===== src/rtl/score_bcd_counter.sv =====
// score_bcd_counter
//   Decimal (BCD) score counter driven by an asynchronous score event line.
//   Each synchronised rising edge of scoreToggle adds addAmount (clamped to 9)
//   to the score. The carry ripples through all digits in a single cycle.
//   A high-score register follows the score one cycle later.
//
// Ports
//   clk          in   rising-edge system clock
//   resetn       in   asynchronous active-low reset
//   scoreToggle  in   asynchronous score event, one add per rising edge
//   addAmount    in   [3:0] BCD addend, values above 9 are treated as 9
//   clearScore   in   synchronous clear of the score (wins over an event)
//   scoreBcd     out  [4*DIGITS-1:0] current score, digit 0 in bits [3:0]
//   highScoreBcd out  [4*DIGITS-1:0] highest score seen since reset
//   newHigh      out  one-cycle pulse when highScoreBcd is updated
//   overflow     out  sticky flag, set when an add carried out of the top digit
//   eventAck     out  one-cycle pulse, registered with the applied score update
module score_bcd_counter #(
  parameter int DIGITS      = 4,
  parameter int SATURATE    = 1,
  parameter int SYNC_STAGES = 2
) (
  input  logic                  clk,
  input  logic                  resetn,
  input  logic                  scoreToggle,
  input  logic [3:0]            addAmount,
  input  logic                  clearScore,
  output logic [4*DIGITS-1:0]   scoreBcd,
  output logic [4*DIGITS-1:0]   highScoreBcd,
  output logic                  newHigh,
  output logic                  overflow,
  output logic                  eventAck
);

  localparam int W = 4 * DIGITS;
  localparam logic [W-1:0] ALL_NINES = {DIGITS{4'h9}};

  logic [SYNC_STAGES-1:0] sync_q, sync_d;
  // valid_q marks which synchroniser stages (plus the edge history bit) hold
  // samples taken after reset release. A detect requires the edge history to
  // be a real sample. A level still high at release therefore never counts as
  // an edge.
  logic [SYNC_STAGES:0]   valid_q, valid_d;
  logic                   prev_q, prev_d;
  logic [W-1:0]           score_q, score_d;
  logic [W-1:0]           high_q, high_d;
  logic                   new_high_q, new_high_d;
  logic                   ovf_q, ovf_d;
  logic                   ack_q, ack_d;

  logic                   detect_s;
  logic [3:0]             amt_s;
  logic [W-1:0]           sum_s;
  logic                   carry_s;

  // Decimal add of a single digit value to digit 0. The carry ripples through
  // every digit. Bit W of the result is the carry out of the top digit.
  function automatic logic [W:0] bcd_add(input logic [W-1:0] a, input logic [3:0] amt);
    logic [W:0] r;
    logic [4:0] c;
    logic [4:0] s;
    logic [4:0] t;
    r = '0;
    c = {1'b0, amt};
    for (int i = 0; i < DIGITS; i++) begin
      s = {1'b0, a[4*i +: 4]} + c;
      t = s - 5'd10;
      if (s > 5'd9) begin
        r[4*i +: 4] = t[3:0];
        c = 5'd1;
      end else begin
        r[4*i +: 4] = s[3:0];
        c = 5'd0;
      end
    end
    r[W] = c[0];
    return r;
  endfunction

  // Synchroniser, validity tracking and edge detection
  always_comb begin
    sync_d   = {sync_q[SYNC_STAGES-2:0], scoreToggle};
    valid_d  = {valid_q[SYNC_STAGES-1:0], 1'b1};
    prev_d   = sync_q[SYNC_STAGES-1];
    detect_s = valid_q[SYNC_STAGES] & sync_q[SYNC_STAGES-1] & ~prev_q;
  end

  // Score, overflow, acknowledge and high-score next-state logic
  always_comb begin
    amt_s            = (addAmount > 4'd9) ? 4'd9 : addAmount;
    {carry_s, sum_s} = bcd_add(score_q, amt_s);
    score_d          = score_q;
    ovf_d            = ovf_q;
    ack_d            = 1'b0;
    high_d           = high_q;
    new_high_d       = 1'b0;

    if (clearScore) begin
      score_d = '0;                 // the event on this cycle is dropped
    end else if (detect_s) begin
      ack_d = 1'b1;
      if (carry_s) begin
        ovf_d = 1'b1;
        if (SATURATE != 0) begin
          score_d = ALL_NINES;
        end else begin
          score_d = sum_s;
        end
      end else begin
        score_d = sum_s;
      end
    end else begin
      score_d = score_q;
    end

    // Valid BCD orders the same as plain binary, so an unsigned compare works.
    if (score_q > high_q) begin
      high_d     = score_q;
      new_high_d = 1'b1;
    end else begin
      high_d     = high_q;
    end
  end

  // State registers
  always_ff @(posedge clk or negedge resetn) begin
    if (!resetn) begin
      sync_q     <= '0;
      valid_q    <= '0;
      prev_q     <= 1'b0;
      score_q    <= '0;
      high_q     <= '0;
      new_high_q <= 1'b0;
      ovf_q      <= 1'b0;
      ack_q      <= 1'b0;
    end else begin
      sync_q     <= sync_d;
      valid_q    <= valid_d;
      prev_q     <= prev_d;
      score_q    <= score_d;
      high_q     <= high_d;
      new_high_q <= new_high_d;
      ovf_q      <= ovf_d;
      ack_q      <= ack_d;
    end
  end

  assign scoreBcd     = score_q;
  assign highScoreBcd = high_q;
  assign newHigh      = new_high_q;
  assign overflow     = ovf_q;
  assign eventAck     = ack_q;

endmodule


===== config.mk =====
export PLATFORM = asap7
export DESIGN_NAME = score_bcd_counter
export DESIGN_NICKNAME = d
export VERILOG_FILES = /design/src/rtl/score_bcd_counter.sv
export SDC_FILE = /design/constraint.sdc
export NUM_CORES = 1
export LEC_CHECK = 0
export BUFFER_PORTS_ARGS = -buffer_cell BUFx2_ASAP7_75t_R
export CAP_MARGIN = 20
export CORE_ASPECT_RATIO = 0.8
export CORE_MARGIN = 1
export CORE_UTILIZATION = 50
export CORNER = BC
export CTS_CLUSTER_SIZE = 14
export DETAILED_ROUTE_END_ITERATION = 8
export PLACE_DENSITY = 0.76
export SLEW_MARGIN = 5
export SYNTH_ARGS = -nofsm -noshare
export SYNTH_HDL_FRONTEND = slang
export SYNTH_SLANG_ARGS = --single-unit
export TNS_END_PERCENT = 100

===== constraint.sdc =====
# times in ps, capacitances in fF
create_clock -name clk -period 510 [get_ports clk]
set_input_delay 76.5 -clock clk [delete_from_list [all_inputs] [get_ports clk]]
set_output_delay 76.5 -clock clk [all_outputs]
set_load 1 [all_outputs]

Yosys cells after proc, flatten, opt, wreduce, memory -nomap -nowiden
Index checks and enable logic that the tools add are counted.
{"block": "totals", "register_bits": 41, "latch_bits": 0, "mem_bits_rw": 0, "romBits": 0, "input_bits": 8, "out_inout_bits": 35, "word_cells": 43, "mem_count": 0}
{"block": "op_classes", "add_sub_neg": 8, "multipliers": 0, "n_div": 0, "order_cmp": 6, "eq_ne": 0, "shifts": 0, "mux": 15, "bitwise_logic": 4, "n_reduce_logical": 2}
{"op": "two-way mux 16 bit", "n": 3}
{"op": "greater-than comparator 5 x 4 -> 1 bit, second input constant", "n": 4}
{"op": "two-way mux 4 bit", "n": 5}
{"op": "greater-than comparator 16 bit", "n": 1}
{"op": "subtractor 4 bit, second input constant", "n": 4}
{"op": "adder 4 x 1 -> 5 bit", "n": 3}
{"op": "two-way mux 1 bit", "n": 7}
{"op": "adder 4 x 4 -> 5 bit", "n": 1}
{"op": "greater-than comparator 4 bit, second input constant", "n": 1}
{"op": "AND reduction 3 bit", "n": 1}
{"op": "bitwise AND 1 bit", "n": 2}
{"op": "inverter 1 bit", "n": 2}
{"op": "nonzero test 2 bit", "n": 1}

Depth between registers and ports, before layout
Gate-level depths: netlist of the first run.
{"block": "depth", "ltp_word": 17, "mapped_depth": 15, "depth_no_buf": 15}

Least setup slack after synthesis of the first run
No wires, ideal clock.
{"block": "synth_path", "kind": "input to register", "start": "in addAmount[1]", "end": "reg score_q[8] (netlist: scoreBcd[8])", "arrival_ps": 381.9, "setup_slack_ps": 112.5, "path_stages": 14, "path_cell_list": "OA21x2 > NOR2x1 > NOR2x1 > OA211x2 > AO21x1 > AO22x1 > FAx1 > AO21x1 > AO31x2 > OA21x2 > OA21x2 > OR2x2 > BUFx2 > AOI221x1"}
{"block": "synth_between", "elab_chain_cells": 17}
{"item": "start, declared", "line": "26", "text": "input logic [3:0] addAmount,"}
{"item": "greater-than comparator 4 bit", "line": "90", "text": "amt_s = (addAmount > 4'd9) ? 4'd9 : addAmount;"}
{"item": "two-way mux 4 bit *", "line": "90"}
{"item": "adder 4 x 4 -> 5 bit *", "line": "66", "text": "s = {1'b0, a[4*i +: 4]} + c;"}
{"item": "greater-than comparator 5 x 4 -> 1 bit *", "line": "68", "text": "if (s > 5'd9) begin"}
{"item": "two-way mux 1 bit *", "line": "68"}
{"item": "adder 4 x 1 -> 5 bit *", "line": "66"}
{"item": "greater-than comparator 5 x 4 -> 1 bit *", "line": "68"}
{"item": "two-way mux 1 bit *", "line": "68"}
{"item": "adder 4 x 1 -> 5 bit *", "line": "66"}
{"item": "greater-than comparator 5 x 4 -> 1 bit", "line": "68"}
{"item": "two-way mux 1 bit", "line": "68"}
{"item": "adder 4 x 1 -> 5 bit", "line": "66"}
{"item": "greater-than comparator 5 x 4 -> 1 bit", "line": "68"}
{"item": "two-way mux 1 bit", "line": "68"}
{"item": "two-way mux 16 bit *", "line": "102", "text": "if (carry_s) begin"}
{"item": "two-way mux 16 bit *", "line": "100", "text": "end else if (detect_s) begin"}
{"item": "two-way mux 16 bit *", "line": "98", "text": "if (clearScore) begin"}
{"item": "end signal, assigned", "line": "140", "text": "score_q <= score_d;"}
{"item": "end, declared", "line": "45", "text": "logic [W-1:0] score_q, score_d;"}
Mark *: on every way between the ends. The rest lies on a longest branch, timed or not. The select of a mux whose other input is x is not followed.
A chain may end at the register's enable or synchronous reset.

Worst setup path after layout of the first run
{"block": "layout_path", "start": "in addAmount[3]", "end": "reg score_q[10] (netlist: scoreBcd[10])"}
The elaborated chain is that of the path after synthesis.

==> results of run 1 <==
## kinds of logic (layout without fill, tap and decap cells)
group,after synthesis,count (layout),share of synthesized area
adder cells (fa/ha/maj),4,4,0.0134
buffers and inverters,89,104,0.116
other,1,42,0.000875
flip-flops,41,41,0.311
AND/OR/NAND/NOR,135,135,0.259
AO/OA/AOI/OAI,109,109,0.268
XOR/XNOR,10,10,0.0321
## power by group
group	internal, W	leakage, nW	switching (W)
sequential	0.000112	4.33	0.0000251
combinational	0.000206	25.3	0.000228
clock	0.0000543	0.913	0.0000416
total	0.000373	30.6	0.000294
## cells in the mapped netlist (all sizes together), types with 2 or more instances
library cell	instances
INV	52
DFFASRHQN	41
AND4	40
BUF	37
OR3	23
OR4	21
AO21	19
AOI21	18
OA21	16
OAI21	16
NAND2	15
AND2	12
AND3	10
AO22	9
XNOR2	7
NOR2	6
OA211	5
OR2	5
AO221	4
AO32	4
AOI221	4
AOI211	3
AOI22	3
XOR2	3
AO211	2
FA	2
MAJ	2
OAI22	2
## routing by layer
| metal | track usage | routed length [microns] |
|---|---|---|
| M5 | 0.0146 | 14 |
| M3 | 0.173 | 509 |
| M2 | 0.230 | 436 |
| M4 | 0.0231 | 131 |
| M7 | 0 | 0 |
| M6 | 0 | 0 |
## flip-flops by register name, summed over array words and instances, names as in the netlist
name	count
eventAck	1
highScoreBcd	16
sync_q	2
valid_q	3
overflow	1
newHigh	1
scoreBcd	16
prev_q	1
## area by class of cell
type                    count  area [sq um]
fillers                   519          41.4
multi-input cells         258          28.6
flip-flops and latches     41          15.5
repair buffers             44          3.24
inverters                  52          2.49
well taps                  64          1.87
tie cells                  42          1.84
clock buffers               8          1.09
## how the worst max path moves through the flow
stage                 startpoint  slack [ps]      endpoint
finish              addAmount[3]         114  scoreBcd[10]
global route        addAmount[3]         107  scoreBcd[10]
CTS                 addAmount[3]         118  scoreBcd[10]
detailed placement  addAmount[3]          74  scoreBcd[10]
global placement    addAmount[3]          82  scoreBcd[10]
floorplan           addAmount[1]         113   scoreBcd[8]
## critical path: cells and delay by family
family | cells | cell delay [ps]
AOI/OAI and AO/OA | 9 | 197
buffers and inverters | 1 | 20
adders and majority gates | 1 | 74
and+or+nand+nor | 3 | 54
## through the flow
| stage | std cells | util | area, sq um | setup WS (ps) |
|---|---|---|---|---|
| after global routing | 509 | 0.569 | 54.7 | 107 |
| after global placement | 501 | 0.558 | 53.6 | 81.9 |
| after CTS | 509 | 0.569 | 54.7 | 118 |
| final | 509 | 0.569 | 54.7 | 114 |
| after detailed placement | 501 | 0.558 | 53.6 | 73.8 |
| after floorplan | 430 | - | 51.8 | 113 |
## cell usage in the layout (no fill, tap or decap), types with 6 or more instances in the layout
cell | Yosys | final
DFFASRHQNx1 | 41 | 41
XNOR2x2 | 7 | 7
NOR2x1 | 6 | 6
INVx2 | 9 | 9
INVx1 | 40 | 40
TIEHIx1 | 1 | 42
AND4x1 | 40 | 40
AOI21x1 | 18 | 18
OA21x2 | 16 | 16
AO22x1 | 9 | 9
AND2x2 | 12 | 12
AND3x1 | 10 | 10
AO21x1 | 19 | 19
BUFx2 | 23 | 42
OR3x1 | 23 | 23
NAND2x1 | 14 | 14
OR4x1 | 21 | 21
OAI21x1 | 16 | 16
==> results.json, run 1 <==
{
  "track_usage": 0.0903,
  "die_area_sq_um": 144,
  "clkSlewWorstSetupHoldPaths_ps": 18,
  "syn_area_per_cell_sq_um": 0.128,
  "timing.rr.start": "scoreBcd[0]",
  "finalPower_w": 0.000667,
  "routed_via_density": 7.85,
  "syn-instance-count": 389,
  "arrival_ps": 424,
  "synth_top_area_frac": 0.311,
  "cts_buffers": 5,
  "dpl.hpwl_microns": 767,
  "end_kind": "flip-flop",
  "wire_per_inst_microns": 2.14,
  "hold_start": "sync_q[0]",
  "timing.final.crit_share": 0.777,
  "drive_above_1_share": 0.272,
  "path_class": "primary input to flip-flop",
  "yosysTopAreaCell": "DFFASRHQNx1",
  "clkSinkCount": 41,
  "layout_min_cycle_time_ps": 396,
  "critPathMaxFanout": 9,
  "fmax_mhz": 2530,
  "hold-path-endpoint": "sync_q[1]",
  "floorplan.rows": 32,
  "slew_violations": 0,
  "grt_max_degree": 45,
  "whs_ps": 31.2,
  "grt_pass1_wl_microns": 1720,
  "fin_setup_tns_ps": 0,
  "hold_buffers": 0,
  "slew_headroom": 0.459,
  "worstHoldPathCells": 1,
  "drc": 0,
  "finalHoldViolations": 0,
  "cts_resized": 0,
  "r2r_end": "scoreBcd[10]",
  "tightestPinTransition_ps": 173,
  "crit_required_ps": 538,
  "grt_pass1_vias": 3417,
  "clock_skew_ps": 2.84,
  "crit_chain": "BUFx2, OA21x2, NOR2x1, NOR2x1, OA211x2, AO21x1, AO22x1, FAx1, AO21x1, AO31x2, AO21x1, OR3x1, AO221x1, AOI21x1",
  "initial_core_util": 0.520,
  "gp_congestion": 0.524,
  "drtAntennaViolNets": 0,
  "reg2reg_depth": 11,
  "finalSetupViolations": 0,
  "ys_warn_count": 1,
  "chipWidth_microns": 13.2,
  "drt_iter0_drc": 116,
  "drtPass1Iterations": 4,
  "clock_path_buffers": 2,
  "maxCapViolCount": 0,
  "synth_cell_type_count": 42,
  "cpMostUsedCell": "AO21x1",
  "vdd_drop_max_mv": 4.70,
  "synthTopCellsByArea": "DFFASRHQNx1 (31%), AND4x1 (8.2%), OR4x1 (4.3%), AOI21x1 (4.2%), OR3x1 (4.0%)",
  "htree_levels": 2,
  "synth_flop_cell": "DFFASRHQNx1",
  "grt_setup_unrepaired": "false",
  "cts_tree": "done",
  "antenna_cells": 0,
  "die_y_microns": 10.9,
  "fin_nets": 454,
  "rrSetupSlack_ps": 120,
  "vias": 3997,
  "gr-total-overflow": 0,
  "start_kind": "primary input",
  "synthesis.area_sq_um": 50.0,
  "io_pins": 43,
  "power_density_nw_per_um2": 12200,
  "cp_slowest_cell": "FAx1",
  "critPathMaxStageDelay_ps": 74,
  "p_leak_nw": 30.6,
  "clk_latency_ps": 43,
  "hp-class": "flip-flop to flip-flop",
  "clockRootBuffer": "BUFx4",
  "core_sq_um": 96.1,
  "finalWirelength_microns": 1090,
  "post_cts.repair.setup_buffers": 0,
  "synthToLayoutAreaGrowth_pct": 9.42,
  "numPortBuffers": 42,
  "ys_seq_area_frac": 0.311,
  "yosys_register_bits": 41,
  "status": "finished, final reports clean",
  "async_flop_share": 1.00
}
(Power assumes the default switching activity.)
==> inputs of run 2 (changes only) <==
- PLACE_DENSITY: 0.76 -> 0.79
- clock period: 510 -> 330 ps (I/O delays scaled with it)
==> run 2 against run 1 <==
Net effect: flip-flop and latch count is the same; non-clock buffer count grew 33; power up 56%; combinational power rose by 58%; die area is the same; via count is 4.3% higher; routed wire length is 3.8% higher; clock skew increased by 0.22 ps; global-route usage up 0.59 points.
==> results.json, run 2 (synthesis gave the netlist of run 1 again) <==
{
  "htree_levels": 2,
  "p_leak_nw": 34.8,
  "path_class": "flip-flop to flip-flop",
  "finalWirelength_microns": 1130,
  "hp-class": "primary input to flip-flop",
  "place_area_sq_um": 56.6,
  "wl_m4_microns": 142,
  "cts_buffers": 5,
  "numPortBuffers": 42,
  "grt_setup_unrepaired": "false",
  "layout_common_cells": "TIEHIx1 (42), BUFx2 (42), DFFASRHQNx1 (41), AND4x1 (40), INVx1 (39)",
  "wire_per_inst_microns": 2.09,
  "cts_tree": "done",
  "crit_required_ps": 360,
  "start_kind": "flip-flop",
  "wl_m3_microns": 546,
  "maxCapViolCount": 0,
  "clock_path_buffers": 2,
  "drtPass1Iterations": 4,
  "drive_above_1_share": 0.333,
  "chipWidth_microns": 13.2,
  "timing.final.crit_share": 0.967,
  "clk_latency_ps": 43,
  "grt_pass1_vias": 3721,
  "grt_pass1_wl_microns": 1860,
  "clkSlewWorstSetupHoldPaths_ps": 17,
  "floorplan.rows": 32,
  "post_cts.repair.setup_buffers": 0,
  "fin_nets": 487,
  "hold_buffers": 0,
  "drc": 0,
  "stdcell_area_sq_um": 57.8,
  "wl_m2_microns": 426,
  "initial_core_util": 0.520,
  "core_sq_um": 96.1,
  "gp_congestion": 0.563,
  "slew_headroom": 0.548,
  "vdd_drop_max_mv": 9.11,
  "clkSinkCount": 41,
  "status": "finished, final reports clean",
  "layout_min_cycle_time_ps": 319,
  "vias": 4167,
  "routed_via_density": 7.69,
  "io_pins": 43,
  "critPathMaxFanout": 6,
  "drt_iter0_drc": 75,
  "clock_skew_ps": 3.07,
  "die_area_sq_um": 144,
  "die_y_microns": 10.9,
  "end_kind": "flip-flop",
  "arrival_ps": 349,
  "gr-total-overflow": 0,
  "synthToLayoutAreaGrowth_pct": 15.7,
  "cts_resized": 0,
  "track_usage": 0.0962,
  "finalHoldViolations": 0,
  "dpl.hpwl_microns": 839,
  "rrSetupSlack_ps": 11,
  "slew_violations": 0,
  "drtAntennaViolNets": 0,
  "clockRootBuffer": "BUFx4",
  "grt_max_degree": 44,
  "antenna_cells": 0,
  "whs_ps": 5.22,
  "fmax_mhz": 3130,
  "finalSetupViolations": 0,
  "tightestPinTransition_ps": 145,
  "power_density_nw_per_um2": 18000
}
[run 2: cell count changes in the layout (fill, tap and decap cells not counted)]
cell	delta
AO22x1	-1
OR2x2	-1
OR2x6	+1
NOR2x1	-2
NOR2x2	+2
AO22x2	+1
BUFx3	+33
AO21x1	-1
INVx1	-1
AO21x2	+1
INVx2	+1
[run 2: stage by stage]
step | worst slack (ps) | utilization | std cells | total power [W] | TNS [ps]
3_5_place_dp | -31.8 | 0.589 | 534 | 0.000891 | -393
5_1_grt | 1.25 | 0.602 | 542 | 0.00107 | 0
6_report | 11.0 | 0.602 | 542 | 0.00104 | 0
4_1_cts | 6.51 | 0.601 | 542 | 0.00104 | 0
3_3_place_gp | -24.6 | 0.589 | 534 | 0.000877 | -277
2_1_floorplan | -28.5 | - | 430 | 0.000841 | -299
[run 2: worst paths after layout]
check	start	endpoint	cells after the start
max in group asynchronous	resetn	sync_q[0]	1
max reg2reg	scoreBcd[0]	scoreBcd[14]	12
max	scoreBcd[0]	scoreBcd[14]	12
min	scoreToggle	sync_q[0]	1
min reg2reg	sync_q[0]	sync_q[1]	1
min in group asynchronous	resetn	highScoreBcd[15]	1
[run 2: per-layer routing]
metal  global-route usage  vias up  share of wire
M7                      0        -              0
M6                      0        0              0
M5                 0.0169        0          0.016
M4                 0.0248       23           0.13
M3                  0.185      347           0.48
M2                  0.243     2264           0.38
M1                      -     1533              -
[run 2: layout make-up]
class | count | area (sq um)
fill | 520 | 38.3
multi-input combinational | 258 | 28.9
sequential | 41 | 15.5
timing repair buffer | 77 | 6.12
inverter | 52 | 2.51
tap | 64 | 1.87
tie | 42 | 1.84
clock buffer | 8 | 1.09
[run 2: critical path, cell delays in order, from the launching register on]
cell and delay, ps:
DFFASRHQNx1 51, NOR2x2 14, OA211x2 23, AO21x1 16
AO22x2 20, FAx1 41, BUFx3 19, AO21x1 16
AO31x2 19, OA21x2 23, OR4x1 28, XNOR2x2 22
AND2x2 14
[run 2: power by group]
| group | leakage, nW | total, W | switching (W) | internal (W) |
|---|---|---|---|---|
| combinational | 29.6 | 0.000687 | 0.000361 | 0.000325 |
| sequential | 4.33 | 0.000209 | 0.0000351 | 0.000173 |
| clock | 0.913 | 0.000147 | 0.0000633 | 0.0000838 |
| total | 34.8 | 0.00104 | 0.000460 | 0.000583 |
==> inputs of run 3 (changes only) <==
- CELL_PAD_IN_SITES_DETAIL_PLACEMENT: unset -> 0
- CELL_PAD_IN_SITES_GLOBAL_PLACEMENT: unset -> 1
- CORE_UTILIZATION: 50 -> 43
- PLACE_DENSITY: 0.79 -> 0.84
==> run 3 against run 2 <==
Net effect: sequential share of layout area rose by 0.22 points; register-to-register slack hardly changed; highest routed layer unchanged; die area increased by 13%; worst setup slack got worse by 1.1 ps; largest cell class unchanged; design area fell by 0.81%; sequential power barely moved; routed wire length grew 0.97%; via count decreased by 1.9%; global-route usage down 1.0 points.
==> results.json, run 3 (synthesis gave the netlist of run 1 again) <==
{
  "drive_above_1_share": 0.325,
  "drc": 0,
  "finalSetupViolations": 0,
  "crit_chain": "NOR2x2, OA211x2, AO21x1, AO22x2, FAx1, BUFx3, AO21x1, AO31x2, AO21x1, OR3x1, AO221x1, AOI21x1",
  "worstHoldPathCells": 1,
  "p_leak_nw": 33.9,
  "hold_buffers": 0,
  "vias": 4087,
  "status": "finished, final reports clean",
  "wl_m4_microns": 130,
  "fin_nets": 483,
  "timing.rr.start": "scoreBcd[0]",
  "wl_m3_microns": 540,
  "layout_min_cycle_time_ps": 320,
  "power_density_nw_per_um2": 17700,
  "hp-class": "primary input to flip-flop",
  "drt_iter0_drc": 106,
  "grt_pass1_wl_microns": 1820,
  "whs_ps": 3.79,
  "layout_common_cells": "TIEHIx1 (42), BUFx2 (42), DFFASRHQNx1 (41), AND4x1 (40), INVx1 (39)",
  "slew_violations": 0,
  "slew_headroom": 0.547,
  "gr-total-overflow": 0,
  "critPathLaunch": "scoreBcd[0]",
  "path_class": "flip-flop to flip-flop",
  "finalHoldViolations": 0,
  "place_ws_ps": -27.1,
  "drtPass1Iterations": 4,
  "cts_buffers": 5,
  "antenna_cells": 0,
  "wire_per_inst_microns": 2.10,
  "arrival_ps": 351,
  "critPathMaxStageDelay_ps": 52,
  "path_delay_family": "compound AO/OA/AOI/OAI gates",
  "start_kind": "flip-flop",
  "end_kind": "flip-flop",
  "clkSinkCount": 41,
  "stdcell_area_sq_um": 57.4,
  "critPathMaxFanout": 7,
  "num-fill-cells": 638,
  "finalWirelength_microns": 1140,
  "place_area_sq_um": 56.5,
  "cts_tree": "done",
  "die_y_microns": 11.6,
  "vdd_drop_max_mv": 7.79,
  "cts_resized": 0,
  "die_area_sq_um": 164,
  "drtAntennaViolNets": 0,
  "final_util": 0.506,
  "core_sq_um": 113,
  "r2r_end": "scoreBcd[10]",
  "initial_core_util": 0.441,
  "clock_skew_ps": 3.48,
  "io_pins": 43,
  "wl_m2_microns": 452,
  "clkSlewWorstSetupHoldPaths_ps": 18,
  "routed_via_density": 7.51,
  "clockRootBuffer": "BUFx4",
  "fin_setup_tns_ps": 0,
  "tightestPinTransition_ps": 145,
  "chipWidth_microns": 14.1,
  "grt_pass1_vias": 3689,
  "track_usage": 0.0860,
  "maxCapViolCount": 0,
  "clock_path_buffers": 2,
  "fmax_mhz": 3120,
  "grt_max_degree": 44,
  "hold-path-endpoint": "sync_q[0]",
  "rrSetupSlack_ps": 10,
  "cpMostUsedCell": "AO21x1",
  "dpl.hpwl_microns": 840,
  "reg2reg_depth": 12,
  "grt_setup_unrepaired": "false",
  "critPathBufInv": 1,
  "setup_slack_ps": 9.88,
  "hold_start": "scoreToggle",
  "post_cts.repair.setup_buffers": 0,
  "numPortBuffers": 42,
  "crit_required_ps": 361,
  "synthToLayoutAreaGrowth_pct": 14.8,
  "timing.final.crit_share": 0.970,
  "cp_slowest_cell": "DFFASRHQNx1",
  "gp_congestion": 0.538,
  "clk_latency_ps": 44,
  "htree_levels": 2,
  "floorplan.rows": 35
}
[run 3: power breakdown]
| group | total [W] | leakage, nW | internal, W | switching (W) |
|---|---|---|---|---|
| Combinational | 0.000681 | 28.9 | 0.000324 | 0.000358 |
| Clock | 0.000123 | 0.647 | 0.0000536 | 0.0000696 |
| Sequential | 0.000208 | 4.33 | 0.000173 | 0.0000350 |
[run 3: worst register-to-register path, stage by stage (launching register included)]
cell and delay [ps]:
DFFASRHQNx1 52, NOR2x2 17, OA211x2 24, AO21x1 16
AO22x2 20, FAx1 37, BUFx3 19, AO21x1 16
AO31x2 18, AO21x1 31, OR3x1 27, AO221x1 22
AOI21x1 10
[run 3: area by class of cell]
type | count | area [sq um] | share of cell area
timing repair buffer | 73 | 5.83 | 0.102
clock buffer | 6 | 0.685 | 0.0119
multi-input combinational | 258 | 28.8 | 0.501
tap | 70 | 2.04 | 0.0356
inverter | 52 | 2.51 | 0.0437
clock inverter | 2 | 0.160 | 0.00280
sequential | 41 | 15.5 | 0.271
tie | 42 | 1.84 | 0.0320
[run 3: worst max-delay path by stage]
stage	endpoint	cells past startpoint
2_1_floorplan	scoreBcd[8]	14
5_1_grt	scoreBcd[10]	12
6_report	scoreBcd[10]	12
3_5_place_dp	scoreBcd[10]	15
3_3_place_gp	scoreBcd[14]	15
4_1_cts	scoreBcd[10]	12
[run 3: routing by layer]
layer / global-route usage / share of wire
M2: 0.215 / 0.40
M3: 0.167 / 0.47
M4: 0.0233 / 0.11
M5: 0.0145 / 0.018
M6: 0 / 0
M7: 0 / 0
[run 3: metrics by stage]
stage,std cells,total power (W)
2_1_floorplan,430,0.000841
3_3_place_gp,536,0.000880
3_5_place_dp,536,0.000891
4_1_cts,544,0.00101
5_1_grt,544,0.00105
6_report,544,0.00101
